## src/rtl/ins_prefetch_unit.sv

```systemverilog
// Purpose: instruction fetch unit that keeps one memory request outstanding and fills a DEPTH-entry prefetch FIFO for decode.
// Latency: mem_req_out rises 1 cycle after the issue condition holds; a word acked in cycle N appears at ins_out in cycle N+1.
// Backpressure: fetch stalls on a full FIFO or wait_for_next_in; dequeue is stalled by !ins_ready_in or freeze.
// Build option: define IFU_COMM_DECODE_EN to trap Start/Stop/End communication words (COMM/HALT states).

// Generic prefetch FIFO with flush, registered storage and an occupancy count.
// Latency: a pushed entry is visible at head_dat on the next cycle; pop takes effect at the clock edge.
// Backpressure: none internally; the caller never pushes into a full FIFO unless it pops in the same cycle.
module ifu_fifo #(
    parameter int W     = 8,
    parameter int DEPTH = 4
) (
    input  logic                   clock,
    input  logic                   reset,
    input  logic                   flush,
    input  logic                   push_vld,
    input  logic [W-1:0]           push_dat,
    input  logic                   pop_vld,
    output logic [W-1:0]           head_dat,
    output logic [$clog2(DEPTH):0] count
);
    localparam int AW = $clog2(DEPTH);

    logic [W-1:0]  mem [DEPTH];
    logic [AW-1:0] wr_ptr;
    logic [AW-1:0] rd_ptr;

    // Pointers wrap naturally at DEPTH (power of two); flush empties the FIFO.
    always_ff @(posedge clock or negedge reset) begin
        if (!reset) begin
            wr_ptr <= '0;
            rd_ptr <= '0;
            count  <= '0;
        end else if (flush) begin
            wr_ptr <= '0;
            rd_ptr <= '0;
            count  <= '0;
        end else begin
            if (push_vld) wr_ptr <= wr_ptr + 1'b1;
            if (pop_vld)  rd_ptr <= rd_ptr + 1'b1;
            case ({push_vld, pop_vld})
                2'b10:   count <= count + 1'b1;
                2'b01:   count <= count - 1'b1;
                default: count <= count;
            endcase
        end
    end

    // Storage needs no reset: the head is masked while the FIFO is empty.
    always_ff @(posedge clock) begin
        if (push_vld && !flush) mem[wr_ptr] <= push_dat;
    end

    assign head_dat = (count != '0) ? mem[rd_ptr] : '0;
endmodule

// Instruction fetch FSM with PC redirect/flush in front of the prefetch FIFO.
// Latency: request one cycle after issue condition; FIFO head registered, one cycle after ack.
// Backpressure: stops issuing when FIFO full or wait_for_next_in; ins_ready_in/freeze hold the head.
module ins_prefetch_unit #(
    parameter int              XLEN     = 32,
    parameter int              ILEN     = 32,
    parameter int              DEPTH    = 4,
    parameter logic [XLEN-1:0] RESET_PC = '0
) (
    input  logic            clock,
    input  logic            reset,
    input  logic            redirect_valid_in,
    input  logic [XLEN-1:0] redirect_pc_in,
    input  logic            wait_for_next_in,
    input  logic            freeze,
    output logic            mem_req_out,
    output logic [XLEN-1:0] mem_addr_out,
    input  logic            mem_ack_in,
    input  logic [ILEN-1:0] mem_data_in,
    output logic            ins_valid_out,
    input  logic            ins_ready_in,
    output logic [ILEN-1:0] ins_out,
    output logic [XLEN-1:0] npc_out,
    output logic            communication_enable_out,
    output logic [18:0]     communication_signal_out
);
    localparam int              CW       = $clog2(DEPTH) + 1;
    localparam logic [CW-1:0]   FULL_CNT = CW'(DEPTH);
    localparam logic [XLEN-1:0] PC_STEP  = XLEN'(ILEN / 8);

    typedef struct packed {
        logic [ILEN-1:0] ins;
        logic [XLEN-1:0] npc;
    } entry_t;

`ifdef IFU_COMM_DECODE_EN
    typedef enum logic [1:0] {
        S_IDLE = 2'd0,
        S_REQ  = 2'd1,
        S_COMM = 2'd2,
        S_HALT = 2'd3
    } state_t;
`else
    typedef enum logic {
        S_IDLE = 1'b0,
        S_REQ  = 1'b1
    } state_t;
`endif

    state_t          state;
    state_t          state_nxt;
    logic [XLEN-1:0] fetch_pc;
    logic [XLEN-1:0] fetch_pc_nxt;
    logic [XLEN-1:0] req_pc;
    logic [XLEN-1:0] req_pc_nxt;
    logic [XLEN-1:0] pc_inc;
    logic            drop;
    logic            drop_nxt;
    logic            push_vld;
    logic            pop_vld;
    logic [CW-1:0]   count;
    logic [CW-1:0]   count_post;
    logic            issue_now;
    logic            issue_post;
    entry_t          push_ent;
    entry_t          head_ent;

`ifdef IFU_COMM_DECODE_EN
    logic            is_comm;
    logic            trap_vld;
    logic            comm_fire;
    logic [18:0]     comm_word;
    logic            comm_en_q;
    logic [18:0]     comm_sig_q;

    // Opcode 111111 marks communication words; [18:17]=01 is an ordinary instruction.
    assign is_comm = (mem_data_in[31:26] == 6'b111111) && (mem_data_in[18:17] != 2'b01);
`endif

    assign pc_inc        = fetch_pc + PC_STEP;
    assign ins_valid_out = (count != '0);
    assign pop_vld       = ins_valid_out && ins_ready_in && !freeze && !redirect_valid_in;
    assign count_post    = count + CW'(1) - CW'(pop_vld);
    assign issue_now     = !wait_for_next_in && (count < FULL_CNT) && !redirect_valid_in;
    assign issue_post    = !wait_for_next_in && (count_post < FULL_CNT);

    assign push_ent.ins  = mem_data_in;
    assign push_ent.npc  = pc_inc;

    assign mem_req_out   = (state == S_REQ);
    assign mem_addr_out  = mem_req_out ? req_pc : '0;
    assign ins_out       = head_ent.ins;
    assign npc_out       = head_ent.npc;

    ifu_fifo #(
        .W     ($bits(entry_t)),
        .DEPTH (DEPTH)
    ) u_fifo (
        .clock    (clock),
        .reset    (reset),
        .flush    (redirect_valid_in),
        .push_vld (push_vld),
        .push_dat (push_ent),
        .pop_vld  (pop_vld),
        .head_dat (head_ent),
        .count    (count)
    );

    // Next-state and datapath control; a redirect overrides every other action this cycle.
    always_comb begin
        state_nxt    = state;
        fetch_pc_nxt = fetch_pc;
        req_pc_nxt   = req_pc;
        drop_nxt     = drop;
        push_vld     = 1'b0;
`ifdef IFU_COMM_DECODE_EN
        trap_vld     = 1'b0;
        comm_fire    = 1'b0;
`endif
        if (redirect_valid_in) begin
            fetch_pc_nxt = redirect_pc_in;
            if ((state == S_REQ) && !mem_ack_in) begin
                // The request cannot be withdrawn: stay in REQ and swallow its response.
                drop_nxt = 1'b1;
            end else begin
                drop_nxt  = 1'b0;
                state_nxt = S_IDLE;
            end
        end else begin
            case (state)
                S_IDLE: begin
                    if (issue_now) begin
                        state_nxt  = S_REQ;
                        req_pc_nxt = fetch_pc;
                    end
                end
                S_REQ: begin
                    if (mem_ack_in) begin
                        if (drop) begin
                            drop_nxt  = 1'b0;
                            state_nxt = S_IDLE;
                        end else begin
                            fetch_pc_nxt = pc_inc;
`ifdef IFU_COMM_DECODE_EN
                            if (is_comm) begin
                                trap_vld  = 1'b1;
                                state_nxt = S_COMM;
                            end else
`endif
                            begin
                                push_vld = 1'b1;
                                if (issue_post) begin
                                    req_pc_nxt = pc_inc;
                                end else begin
                                    state_nxt = S_IDLE;
                                end
                            end
                        end
                    end
                end
`ifdef IFU_COMM_DECODE_EN
                S_COMM: begin
                    // Older instructions must drain to decode before the unit is told.
                    if (count == '0) begin
                        comm_fire = 1'b1;
                        state_nxt = (comm_word[18:17] == 2'b10) ? S_IDLE : S_HALT;
                    end
                end
                S_HALT: begin
                    state_nxt = S_HALT;
                end
`endif
                default: begin
                    state_nxt = S_IDLE;
                end
            endcase
        end
    end

    // FSM state register.
    always_ff @(posedge clock or negedge reset) begin
        if (!reset) begin
            state <= S_IDLE;
        end else begin
            state <= state_nxt;
        end
    end

    // Fetch PC, address held on the memory bus, and pending-drop flag.
    always_ff @(posedge clock or negedge reset) begin
        if (!reset) begin
            fetch_pc <= RESET_PC;
            req_pc   <= '0;
            drop     <= 1'b0;
        end else begin
            fetch_pc <= fetch_pc_nxt;
            req_pc   <= req_pc_nxt;
            drop     <= drop_nxt;
        end
    end

`ifdef IFU_COMM_DECODE_EN
    // Held trap word plus the registered pulse and signal towards the Communication Unit.
    always_ff @(posedge clock or negedge reset) begin
        if (!reset) begin
            comm_word  <= '0;
            comm_en_q  <= 1'b0;
            comm_sig_q <= '0;
        end else begin
            comm_en_q <= comm_fire;
            if (redirect_valid_in) begin
                comm_word <= '0;
            end else if (trap_vld) begin
                comm_word <= mem_data_in[18:0];
            end
            if (comm_fire) comm_sig_q <= comm_word;
        end
    end

    assign communication_enable_out = comm_en_q;
    assign communication_signal_out = comm_sig_q;
`else
    assign communication_enable_out = 1'b0;
    assign communication_signal_out = '0;
`endif
endmodule

```

## config.mk

```make
export PLATFORM = asap7
export DESIGN_NAME = ins_prefetch_unit
export DESIGN_NICKNAME = d
export VERILOG_FILES = /design/src/rtl/ins_prefetch_unit.sv
export SDC_FILE = /design/constraint.sdc
export NUM_CORES = 1
export LEC_CHECK = 0
export CELL_PAD_IN_SITES_DETAIL_PLACEMENT = 1
export CELL_PAD_IN_SITES_GLOBAL_PLACEMENT = 1
export CORE_MARGIN = 3
export CORE_UTILIZATION = 45
export CORNER = TC
export DETAILED_ROUTE_END_ITERATION = 8
export DONT_BUFFER_PORTS = 1
export PLACE_DENSITY = 0.84
export SYNTH_ARGS = -nofsm -noshare
export SYNTH_HDL_FRONTEND = slang
export SYNTH_SLANG_ARGS = --single-unit
```

## constraint.sdc

```tcl
# times in ps, capacitances in fF
create_clock -name clock -period 670 [get_ports clock]
set_input_delay 0 -clock clock [delete_from_list [all_inputs] [get_ports clock]]
set_output_delay 0 -clock clock [all_outputs]
set_load 2 [all_outputs]
```

# --- Word level (Yosys, flattened, before mapping) ---
# Memories as Yosys holds them, arrays and structs flattened.
# Index checks and enable logic that the tools add are counted.
op_classes:
  muxes: 34
  add_sub_neg: 6
  n_eq_ne: 8
  div: 0
  n_bitwise: 2
  n_reduce_logical: 21
  shift: 0
  mul: 0
  n_lt_le_gt_ge: 2
ops:
  columns: ["operator", "n"]
  rows:
  - ["two-way mux 32 bit", 9]
  - ["two-way mux 64 bit", 1]
  - ["one-hot mux 32 bit (2 select lines)", 1]
  - ["adder 32 x 3 -> 32 bit (second input constant)", 1]
  - ["two-way mux 1 bit", 16]
  - ["inequality test 2 bit (second input constant)", 5]
  - ["logical AND 1 bit", 8]
  - ["two-way mux 2 bit", 4]
  - ["nonzero test 2 bit", 4]
  - ["< comparator 3 bit (second input constant)", 2]
  - ["one-hot mux 3 bit (2 select lines)", 1]
  - ["nonzero test 3 bit", 2]
  - ["AND reduction 5 bit", 1]
  - ["adder 2 x 1 -> 2 bit (second input constant)", 2]
  - ["logical NOT 1 bit", 4]
  - ["adder 3 x 1 -> 3 bit (second input constant)", 1]
  - ["two-way mux 3 bit", 1]
  - ["AND reduction 3 bit", 1]
  - ["subtractor 3 x 1 -> 3 bit", 1]
  - ["subtractor 3 x 1 -> 3 bit (second input constant)", 1]
  - ["== test 2 x 1 -> 1 bit (second input constant)", 1]
  - ["== test 2 bit (second input constant)", 1]
  - ["inequality test 2 x 1 -> 1 bit (second input constant)", 1]
  - ["inverter 1 bit", 2]
  - ["2 further kinds", 2]
word_totals:
  latchBits: 0
  regBits: 73
  rom_bits: 0
  mem_count: 1
  ramBits: 256
  word_cells: 81
memory_table:
  columns: ["name", "words", "width", "rd", "rd_ports_with_merged_regs", "write_ports", "line", "text"]
  rows:
  - ["u_fifo.mem", 4, 64, 1, 0, 1, "24", "logic [W-1:0] mem [DEPTH];"]

# --- Depth between registers and ports, before layout ---
# Gate-level depths: netlist (run 1).
logic_depth:
  word_depth: 12
  depth_mapped: 8

# --- Modules after synthesis ---
# Synthesis (run 1) repeated with hierarchy kept, for this count alone.
hier_totals:
  cells_unflattened: 1803
  hier_area_um2: 238.748
by_module_without_submodules:
  columns: ["module", "area_per_inst_um2", "seq_area_each_um2", "n_inst", "cells_each"]
  rows:
  - ["ifu_fifo", 177.628, 77.303, 1, 1369]
  - ["ins_prefetch_unit", 61.119, 25.019, 1, 434]

# --- Worst setup path after synthesis (run 1) ---
# OpenSTA, ideal clock, no wires.
synth_timing:
  kind: "register to register"
  startpoint: "register fetch_pc[5]"
  endpoint: "register req_pc[28]"
  t_required_ps: 641.7
  path_stages_with_launch: 8
  arrival_time_ps: 303.1
  path_slack_ps: 338.6
  setup_time_ps: 28.3
  cell_sequence: "DFFASRHQNx1 OR5x1 BUFx3 OR3x1 BUFx6f OR4x1 AO22x1 AOI221x1"
synth_between:
  elab_chain_cells: 5
synth_lines:
  columns: ["item", "line", "text"]
  rows:
  - ["start, declared", "108", "logic [XLEN-1:0] fetch_pc;"]
  - ["start signal, assigned", "252", "fetch_pc <= fetch_pc_nxt;"]
  - ["adder 32 x 3 -> 32 bit", "136", "assign pc_inc = fetch_pc + PC_STEP;"]
  - ["two-way mux 32 bit", "208", "if (issue_post) begin"]
  - ["two-way mux 32 bit", "195", "if (drop) begin"]
  - ["two-way mux 32 bit", "194", "if (mem_ack_in) begin"]
  - ["one-hot mux 32 bit (2 select lines)", "186", "case (state)"]
  - ["end signal, assigned", "253", "req_pc <= req_pc_nxt;"]
  - ["end, declared", "110", "logic [XLEN-1:0] req_pc;"]
# No other way between the ends. The select of a mux whose other input is x is not followed.
# A chain may end at the register's enable or synchronous reset.

# --- Worst setup path in the final report (run 1) ---
layout_timing:
  startpoint: "register state, in the netlist mem_req_out"
  endpoint: "memory u_fifo.mem[0][43] in the netlist's numbering"
layout_between:
  elab_chain_cells: 5
layout_lines:
  columns: ["item", "line", "text"]
  rows:
  - ["start, declared", "106", "state_t state;"]
  - ["start signal, assigned", "241", "state <= state_nxt;"]
  - ["two-way mux 1 bit", "186", null]
  - ["two-way mux 1 bit", "176", "if (redirect_valid_in) begin"]
  - ["logical AND 1 bit", "51", "if (push_vld && !flush) mem[wr_ptr] <= push_dat;"]
  - ["two-way mux 1 bit", "51", null]
  - ["two-way mux 1 bit (implied by the code)", "51", null]
  - ["end, declared", "24", null]
# No other way between the ends.

==> results of run 1 <==
[power by group through the flow]
stage / registers, uW / clock network, uW / logic (uW)
global route: 862 / 504 / 572
floorplan: 856 / 0 / 421
detailed placement: 872 / 0 / 453
CTS: 855 / 487 / 533
global placement: 869 / 0 / 445
finish: 857 / 486 / 542
[through the flow]
stage	instances	hold slack [ps]	utilization [%]	power [uW]	cell area (sq um)
2_1_floorplan	1975	-21.16	-	1277	246.8
3_3_place_gp	1991	-17.10	45.36	1314	241.2
3_5_place_dp	1991	-18.04	45.36	1325	241.2
4_1_cts	2431	-23.06	52.63	1876	279.8
5_1_grt	2450	0.8641	52.89	1938	281.2
6_report	2450	3.376	52.89	1885	281.2
[sequential cells by signal (all words and copies together), names as in the netlist]
register and count:
drop 1, fetch_pc 32, mem_req_out 1, req_pc 32
u_fifo.count 3, u_fifo.mem 256, u_fifo.rd_ptr 2, u_fifo.wr_ptr 2
[cell families after synthesis]
| group | synth area share, % |
|---|---|
| compound gates | 25.67 |
| xor+xnor | 2.126 |
| buf+inv | 8.310 |
| flops | 42.14 |
| other cells | 0.03603 |
| simple gates | 21.72 |
[per-layer routing]
layer,wire length (microns),vias to the layer above
M1,-,6949
M2,2313,10304
M3,3311,1136
M4,757,155
M5,251,2
M6,0,0
M7,0,-
[Yosys cell counts (2+ instances only)]
library cell,count,area share [%]
NOR2x1,159,5.7
OR3x1,44,1.6
AO21x1,209,7.5
BUFx2,169,5.1
OR2x2,17,0.61
NOR3x1,4,0.26
NAND3x1,2,0.13
OA211x2,134,6.4
DFFHQNx1,256,31
XNOR2x2,20,1.3
NAND2x1,223,8.0
OA21x2,189,7.9
AND2x2,69,2.5
AND5x1,6,0.29
BUFx3,2,0.072
AO32x1,3,0.14
AND4x1,27,1.1
OR5x1,6,0.29
AOI22x1,10,0.60
AOI21x1,14,0.67
OR4x1,16,0.67
XOR2x2,10,0.66
AOI221x1,8,0.67
AO31x2,6,0.58
AND3x1,12,0.43
INVx1,165,3.0
DFFASRHQNx1,73,11
BUFx6f,2,0.12
XNOR2x1,2,0.14
OAI21x1,18,0.86
[final cells by class]
class                      instances  area, sq um
tap                              170        4.957
fill                            3602        250.5
timing repair buffer             445        33.46
sequential                       329        102.3
inverter                         166        7.305
tie                               93        4.068
clock buffer                      31        8.456
clock inverter                     3       0.4082
multi-input combinational       1213        120.2
[how the worst max path moves through the flow]
stage | start | to | cells past startpoint
after floorplan | fetch_pc[5]$_DFFE_PN0P_ | req_pc[28]$_DFFE_PN0P_ | 7
after global placement | mem_req_out$_DFFE_PN0P_ | u_fifo.mem[3][60]$_DFFE_PP_ | 4
after detailed placement | mem_req_out$_DFFE_PN0P_ | u_fifo.mem[3][57]$_DFFE_PP_ | 4
after CTS | mem_req_out$_DFFE_PN0P_ | u_fifo.mem[3][56]$_DFFE_PP_ | 4
after global routing | mem_req_out$_DFFE_PN0P_ | u_fifo.mem[0][43]$_DFFE_PP_ | 7
final | mem_req_out$_DFFE_PN0P_ | u_fifo.mem[0][43]$_DFFE_PP_ | 7
[critical path, cell delays in order, from the launching register on]
cell	delay, ps
DFFASRHQNx1	120
INVx1	32
AND4x1	48
AND3x1	32
BUFx6f	65
NOR2x1	43
AO21x1	31
BUFx2	21
[what timing repair did]
action | in CTS | in global routing
hold buffers | 406 | 19
endpoints found under the setup margin | 0 | 0
endpoints found under the hold margin | 288 | 10
setup buffers | 0 | 0
==> results.sh, run 1 <==
export IMPL_ys_warn_count=1
export IMPL_start_kind="flip-flop"
export IMPL_ys_seq_elements=329
export IMPL_m2_usage_pct=18.40
export IMPL_grt_use_total_pct=8.883
export IMPL_clock_sinks=329
export IMPL_drtPass1Iterations=4
export IMPL_finalWeightedCongestion=0.5648
export IMPL_num_io_pins=189
export IMPL_layout_common_cells="BUFx2 (425), DFFHQNx1 (256), NAND2x1 (223)"
export IMPL_grt_util_m4_pct=3.566
export IMPL_crit_fanout=116
export IMPL_relSlewSlack_pct=-8.724
export IMPL_r2r_cells=7
export IMPL_finalSetupTns_ps=0
export IMPL_finalCritPeriodShare_pct=72.30
export IMPL_p_int_uw=1327
export IMPL_switching_share_pct=29.57
export IMPL_start_util_pct=45.67
export IMPL_cts_root_buf="BUFx8"
export IMPL_cp_required_ps=752
export IMPL_status="finished, violations left"
export IMPL_reg2reg_to="u_fifo.mem[0][43]$_DFFE_PP_"
export IMPL_grt_busiest_layer="M3"
export IMPL_dieWidth_microns=29.23
export IMPL_grt_pass1_wl_microns=9915
export IMPL_final_nets=2339
export IMPL_clock_latency_ps=95
export IMPL_place_ws_ps=210.0
export IMPL_finalCriticalPeriod_ps=484.4
export IMPL_irDropWorstVdd_mv=2.022
export IMPL_die_y_microns=29.23
export IMPL_overflow=0
export IMPL_clock_skew_ps=11.36
export IMPL_worstPathArrival_ps=567
export IMPL_synthArstFlopShare_pct=22.19
export IMPL_cap_violations=0
export IMPL_drt_iter0_markers=393
export IMPL_r2r_slack_ps=186
export IMPL_portBuffers=0
export IMPL_holdCritPathClass="input pin to flip-flop"
export IMPL_wl_per_cell_microns=2.708
export IMPL_postRouteWirelength_microns=6634
export IMPL_synth_cell_area_sq_um=242.8
export IMPL_syn_inst=1884
export IMPL_numCtsBuffers=20
export IMPL_synth_area_per_cell_sq_um=0.1289
export IMPL_clockPowerShare_pct=25.8
export IMPL_grt_max_degree=155
export IMPL_core_area_sq_um=531.7
export IMPL_synth_cell_type_count=39
export IMPL_worstSetupEndpointType="flip-flop"
export IMPL_grt_use_m3_pct=18.94
export IMPL_hold_path_cell_count=6
export IMPL_pwr_density_cell_nw_per_um2=6704
export IMPL_dp_hpwl_microns=3851
export IMPL_final_common_cell="BUFx2"
export IMPL_n_antenna_cell=0
export IMPL_fin_ws_ps=185.6
export IMPL_power_leakage_uw=0.2398
export IMPL_finalHoldViolations=0
export IMPL_avgViaCountPerCell=7.570
export IMPL_finalSetupViolCount=0
export IMPL_ys_flop_type="DFFHQNx1"
export IMPL_drc=0
export IMPL_ant_nets=0
export IMPL_rsz0062_at_grt="false"
export IMPL_dieArea_sq_um=854.3
export IMPL_p_sw_uw=557.3
export IMPL_min_from="mem_data_in[28]"
export IMPL_max_freq_ghz=2.064
export IMPL_clk_pin_slew_ps=18
export IMPL_final_layout_size_suffix_gt1_share_pct=40.79
export IMPL_ys_seq_area_share_pct=42.14
export IMPL_area_growth_pct=15.81
export IMPL_num_rows=85
export IMPL_comb_power_share_pct=28.8
export IMPL_r2r_start="mem_req_out$_DFFE_PN0P_"
export IMPL_htree_levels=1
export IMPL_grt_pass1_vias=17688
export IMPL_final_max_slew_viol_count=73
export IMPL_worstHoldEndpoint="u_fifo.mem[3][60]$_DFFE_PP_"
export IMPL_violations="slew limit"
export IMPL_cts_tree="done"
export IMPL_num_vias=18546
export IMPL_seq_power_share_pct=45.5
export IMPL_worst_pin_slew_ps=347.9
export IMPL_worstSetupPathType="flip-flop to flip-flop"
export IMPL_clockBufferDepth=3
Note: power is estimated with default switching activity, not from simulation.
==> run 2, diff against run 1 <==
- clock period: 670 -> 460 ps (I/O delays scaled with it)
==> results.sh, run 2 (synthesized netlist as in run 1, its figures left out) <==
export IMPL_relSlewSlack_pct=26.74
export IMPL_clockBufferDepth=3
export IMPL_cts_tree="done"
export IMPL_final_common_cell="BUFx2"
export IMPL_start_util_pct=45.67
export IMPL_finalCriticalPeriod_ps=420.0
export IMPL_pwr_density_cell_nw_per_um2=9507
export IMPL_dp_hpwl_microns=3998
export IMPL_grt_use_total_pct=9.223
export IMPL_clk_pin_slew_ps=19
export IMPL_dieWidth_microns=29.23
export IMPL_drc=0
export IMPL_num_rows=85
export IMPL_n_antenna_cell=0
export IMPL_ant_nets=0
export IMPL_portBuffers=0
export IMPL_finalCritPeriodShare_pct=91.31
export IMPL_num_io_pins=189
export IMPL_rsz0062_at_grt="false"
export IMPL_cts_root_buf="BUFx8"
export IMPL_worstSetupPathType="flip-flop to flip-flop"
export IMPL_clock_skew_ps=9.597
export IMPL_reg_top3="u_fifo.mem: 256 flops, fetch_pc: 32 flops, req_pc: 32 flops"
export IMPL_cp_required_ps=528
export IMPL_area_growth_pct=15.82
export IMPL_final_max_slew_viol_count=0
export IMPL_min_from="redirect_pc_in[24]"
export IMPL_worst_pin_slew_ps=234.4
export IMPL_htree_levels=1
export IMPL_max_freq_ghz=2.381
export IMPL_start_kind="flip-flop"
export IMPL_cap_violations=0
export IMPL_holdCritPathClass="input pin to flip-flop"
export IMPL_layout_common_cells="BUFx2 (420), DFFHQNx1 (256), NAND2x1 (223)"
export IMPL_core_area_sq_um=531.7
export IMPL_finalWeightedCongestion=0.5571
export IMPL_overflow=0
export IMPL_regMostFlops="u_fifo.mem"
export IMPL_drt_iter0_markers=362
export IMPL_worstPathArrival_ps=488
export IMPL_final_nets=2351
export IMPL_status="completed"
export IMPL_finalSetupTns_ps=0
export IMPL_post_cts_setup_buffers=0
export IMPL_worstSetupEndpointType="flip-flop"
export IMPL_finalSetupViolCount=0
export IMPL_avgViaCountPerCell=7.622
export IMPL_finalHoldViolations=0
export IMPL_clock_sinks=329
export IMPL_grt_pass1_wl_microns=10240
export IMPL_power_leakage_uw=0.2405
export IMPL_grt_pass1_vias=17974
export IMPL_die_y_microns=29.23
export IMPL_largest_reg_flops=256
export IMPL_clock_latency_ps=90
export IMPL_critPathLaunch="fetch_pc[3]$_DFFE_PN0P_"
export IMPL_final_layout_size_suffix_gt1_share_pct=41.10
export IMPL_dieArea_sq_um=854.3
export IMPL_postRouteWirelength_microns=6847
export IMPL_final_util_pct=52.90
export IMPL_wl_per_cell_microns=2.781
export IMPL_irDropWorstVdd_mv=3.494
export IMPL_r2r_start="fetch_pc[3]$_DFFE_PN0P_"
export IMPL_grt_max_degree=78
export IMPL_drtPass1Iterations=4
export IMPL_numCtsBuffers=19
export IMPL_num_vias=18766
export IMPL_crit_fanout=7
## run 2: cell types whose count changed in the layout (fill, tap and decap cells not counted), sizes merged
cell,previous run,this run
INV,169,174
BUF,476,483
## run 2: final timing paths
kind | end | slack, ps | depth (start not counted)
max | fetch_pc[13]$_DFFE_PN0P_ | 40 | 9
min | fetch_pc[24]$_DFFE_PN0P_ | 3 | 6
max reg2reg | fetch_pc[13]$_DFFE_PN0P_ | 40 | 9
min reg2reg | req_pc[5]$_DFFE_PN0P_ | 60 | 1
max in group asynchronous | req_pc[9]$_DFFE_PN0P_ | 378 | 7
min in group asynchronous | fetch_pc[21]$_DFFE_PN0P_ | 10 | 7
## run 2: worst max-delay path, stage by stage, from the launching register on
cell and delay, ps:
DFFASRHQNx1 84, OR5x1 78, BUFx3 39, OR3x1 48
XOR2x2 52, AO21x1 23, OA21x2 21, BUFx2 18
BUFx2 16, BUFx2 16
## run 2: through the flow
| step | std cells | area (sq um) | power (uW) | worst slack (ps) | hold slack, ps |
|---|---|---|---|---|---|
| after floorplan | 1975 | 246.8 | 1861 | 128.6 | -21.16 |
| after global placement | 2007 | 242.7 | 1920 | 73.74 | -16.75 |
| after detailed placement | 2007 | 242.7 | 1937 | 71.33 | -17.78 |
| after CTS | 2450 | 280.4 | 2661 | 44.82 | -20.93 |
| after global routing | 2462 | 281.2 | 2750 | 31.56 | 0.5328 |
| final | 2462 | 281.2 | 2674 | 39.97 | 3.071 |
## run 2: metal layers
metal	up-vias	wire length, microns	global-route usage (%)	part of all wire (%)
M1	6973	-	-	-
M2	10420	2336	18.62	34
M3	1176	3456	20.07	50
M4	193	797	3.642	12
M5	4	247	2.158	3.6
M6	0	9	0	0.13
M7	-	0	0	0
## run 2: area by class of cell
class,count,area (sq um)
timing repair buffer,458,34.82
multi-input combinational,1213,120.2
clock buffer,25,6.823
sequential,329,102.3
fill,3628,250.4
tap,170,4.957
inverter,166,7.305
clock inverter,8,0.7144
tie,93,4.068
## run 2: where the power goes
group | leakage (uW) | internal, uW | switching, uW
registers | 0.0702 | 1110 | 138
clock network | 0.0115 | 321 | 308
logic | 0.159 | 434 | 364
## run 2: timing repair
action | in CTS | in global routing
setup endpoints to repair | 0 | 0
endpoints found under the hold margin | 265 | 11
hold buffers | 410 | 12
==> run 3, diff against run 2 <==
- CORE_UTILIZATION: 45 -> 51
- PLACE_DENSITY: 0.84 -> 0.93
==> results.sh, run 3 (synthesized netlist as in run 1, its figures left out) <==
export IMPL_cap_violations=0
export IMPL_clockBufferDepth=3
export IMPL_num_vias=19626
export IMPL_num_io_pins=189
export IMPL_finalWeightedCongestion=0.5506
export IMPL_cp_required_ps=541
export IMPL_core_area_sq_um=464.2
export IMPL_clock_skew_ps=14.02
export IMPL_fillers=3379
export IMPL_drt_iter0_markers=409
export IMPL_grt_use_total_pct=10.80
export IMPL_finalCritPeriodShare_pct=94.87
export IMPL_htree_levels=1
export IMPL_r2r_start="fetch_pc[9]$_DFFE_PN0P_"
export IMPL_clk_pin_slew_ps=24
export IMPL_pwr_density_cell_nw_per_um2=9570
export IMPL_crit_end="fetch_pc[24]$_DFFE_PN0P_"
export IMPL_largest_reg_flops=256
export IMPL_clock_latency_ps=96
export IMPL_dieWidth_microns=27.82
export IMPL_grt_pass1_wl_microns=10740
export IMPL_ant_nets=0
export IMPL_num_rows=79
export IMPL_finalSetupTns_ps=0
export IMPL_start_kind="flip-flop"
export IMPL_reg2reg_to="fetch_pc[24]$_DFFE_PN0P_"
export IMPL_post_cts_setup_buffers=0
export IMPL_start_util_pct=52.31
export IMPL_drtPass1Iterations=4
export IMPL_grt_max_degree=87
export IMPL_final_nets=2340
export IMPL_wl_per_cell_microns=3.086
export IMPL_status="completed"
export IMPL_regMostFlops="u_fifo.mem"
export IMPL_overflow=0
export IMPL_whs_ps=3.235
export IMPL_numCtsBuffers=19
export IMPL_reg_top3="u_fifo.mem: 256 flops, fetch_pc: 32 flops, req_pc: 32 flops"
export IMPL_relSlewSlack_pct=23.71
export IMPL_portBuffers=0
export IMPL_finalCriticalPeriod_ps=436.4
export IMPL_crit_fanout=13
export IMPL_cts_tree="done"
export IMPL_rsz0062_at_grt="false"
export IMPL_layout_common_cells="BUFx2 (418), DFFHQNx1 (256), NAND2x1 (223)"
export IMPL_worstPathArrival_ps=517
export IMPL_finalHoldViolations=0
export IMPL_ctsHoldBuffers=406
export IMPL_final_common_cell="BUFx2"
export IMPL_worstSetupPathType="flip-flop to flip-flop"
export IMPL_postRouteWirelength_microns=7529
export IMPL_dieArea_sq_um=773.9
export IMPL_critPathLaunch="fetch_pc[9]$_DFFE_PN0P_"
export IMPL_final_layout_size_suffix_gt1_share_pct=40.84
export IMPL_r2r_slack_ps=24
export IMPL_clock_sinks=329
export IMPL_r2r_cells=8
export IMPL_finalSetupViolCount=0
export IMPL_final_max_slew_viol_count=0
export IMPL_cts_root_buf="BUFx8"
export IMPL_grt_pass1_vias=18337
export IMPL_worst_pin_slew_ps=244.1
export IMPL_die_y_microns=27.82
export IMPL_power_leakage_uw=0.2390
export IMPL_n_antenna_cell=0
export IMPL_holdCritPathClass="input pin to flip-flop"
export IMPL_total_power_uw=2679
export IMPL_avgViaCountPerCell=8.043
export IMPL_irDropWorstVdd_mv=7.509
export IMPL_drc=0
export IMPL_dp_hpwl_microns=3901
export IMPL_max_freq_ghz=2.291
export IMPL_area_growth_pct=15.28
export IMPL_worstSetupEndpointType="flip-flop"
-- run 3: report_power, final --
part | total (uW) | leakage (uW) | switching [uW] | internal (uW)
sequential | 1250 | 0.0702 | 143 | 1110
combinational | 814 | 0.158 | 380 | 434
clock | 615 | 0.0108 | 325 | 290
total | 2680 | 0.239 | 848 | 1830
-- run 3: area by class of cell --
cell class / instances / area [sq um] / area share (%)
clock inverter: 12 / 1.181 / 0.4219
inverter: 166 / 7.305 / 2.610
tap: 158 / 4.607 / 1.646
timing repair buffer: 447 / 34.19 / 12.21
sequential: 329 / 102.3 / 36.55
multi-input combinational: 1213 / 120.2 / 42.95
tie: 93 / 4.068 / 1.453
clock buffer: 22 / 6.022 / 2.151
-- run 3: worst min path at each step --
stage,from,endpoint,depth (start not counted)
2_1_floorplan,reset,drop$_DFFE_PN0P_,0
3_3_place_gp,reset,req_pc[22]$_DFFE_PN0P_,0
3_5_place_dp,reset,req_pc[30]$_DFFE_PN0P_,0
4_1_cts,redirect_pc_in[19],fetch_pc[19]$_DFFE_PN0P_,5
5_1_grt,reset,req_pc[31]$_DFFE_PN0P_,6
6_report,mem_data_in[6],u_fifo.mem[3][38]$_DFFE_PP_,6
-- run 3: layer usage --
metal  vias up  wire, microns  global-route usage, %
M1        6952              -                      -
M2       10836           2343                  22.00
M3        1608           3878                  23.78
M4         230            988                  3.954
M5           0            319                  2.359
M6           0              0                      0
M7           -              0                      0
-- run 3: through the flow --
stage	util, %	worst slack, ps	instances	area [sq um]
2_1_floorplan	-	128.6	1975	246.8
3_3_place_gp	52.13	86.66	1987	242.0
3_5_place_dp	52.13	80.79	1987	242.0
4_1_cts	60.10	41.63	2427	279.0
5_1_grt	60.30	17.03	2440	279.9
6_report	60.30	23.60	2440	279.9
-- run 3: critical path, stage by stage (launching register included) --
cell and delay, ps:
DFFASRHQNx1 97, OR5x1 76, OR3x1 80, OR3x1 65, AO31x2 28, OA21x2 16, BUFx2 19, BUFx2 18
BUFx2 18
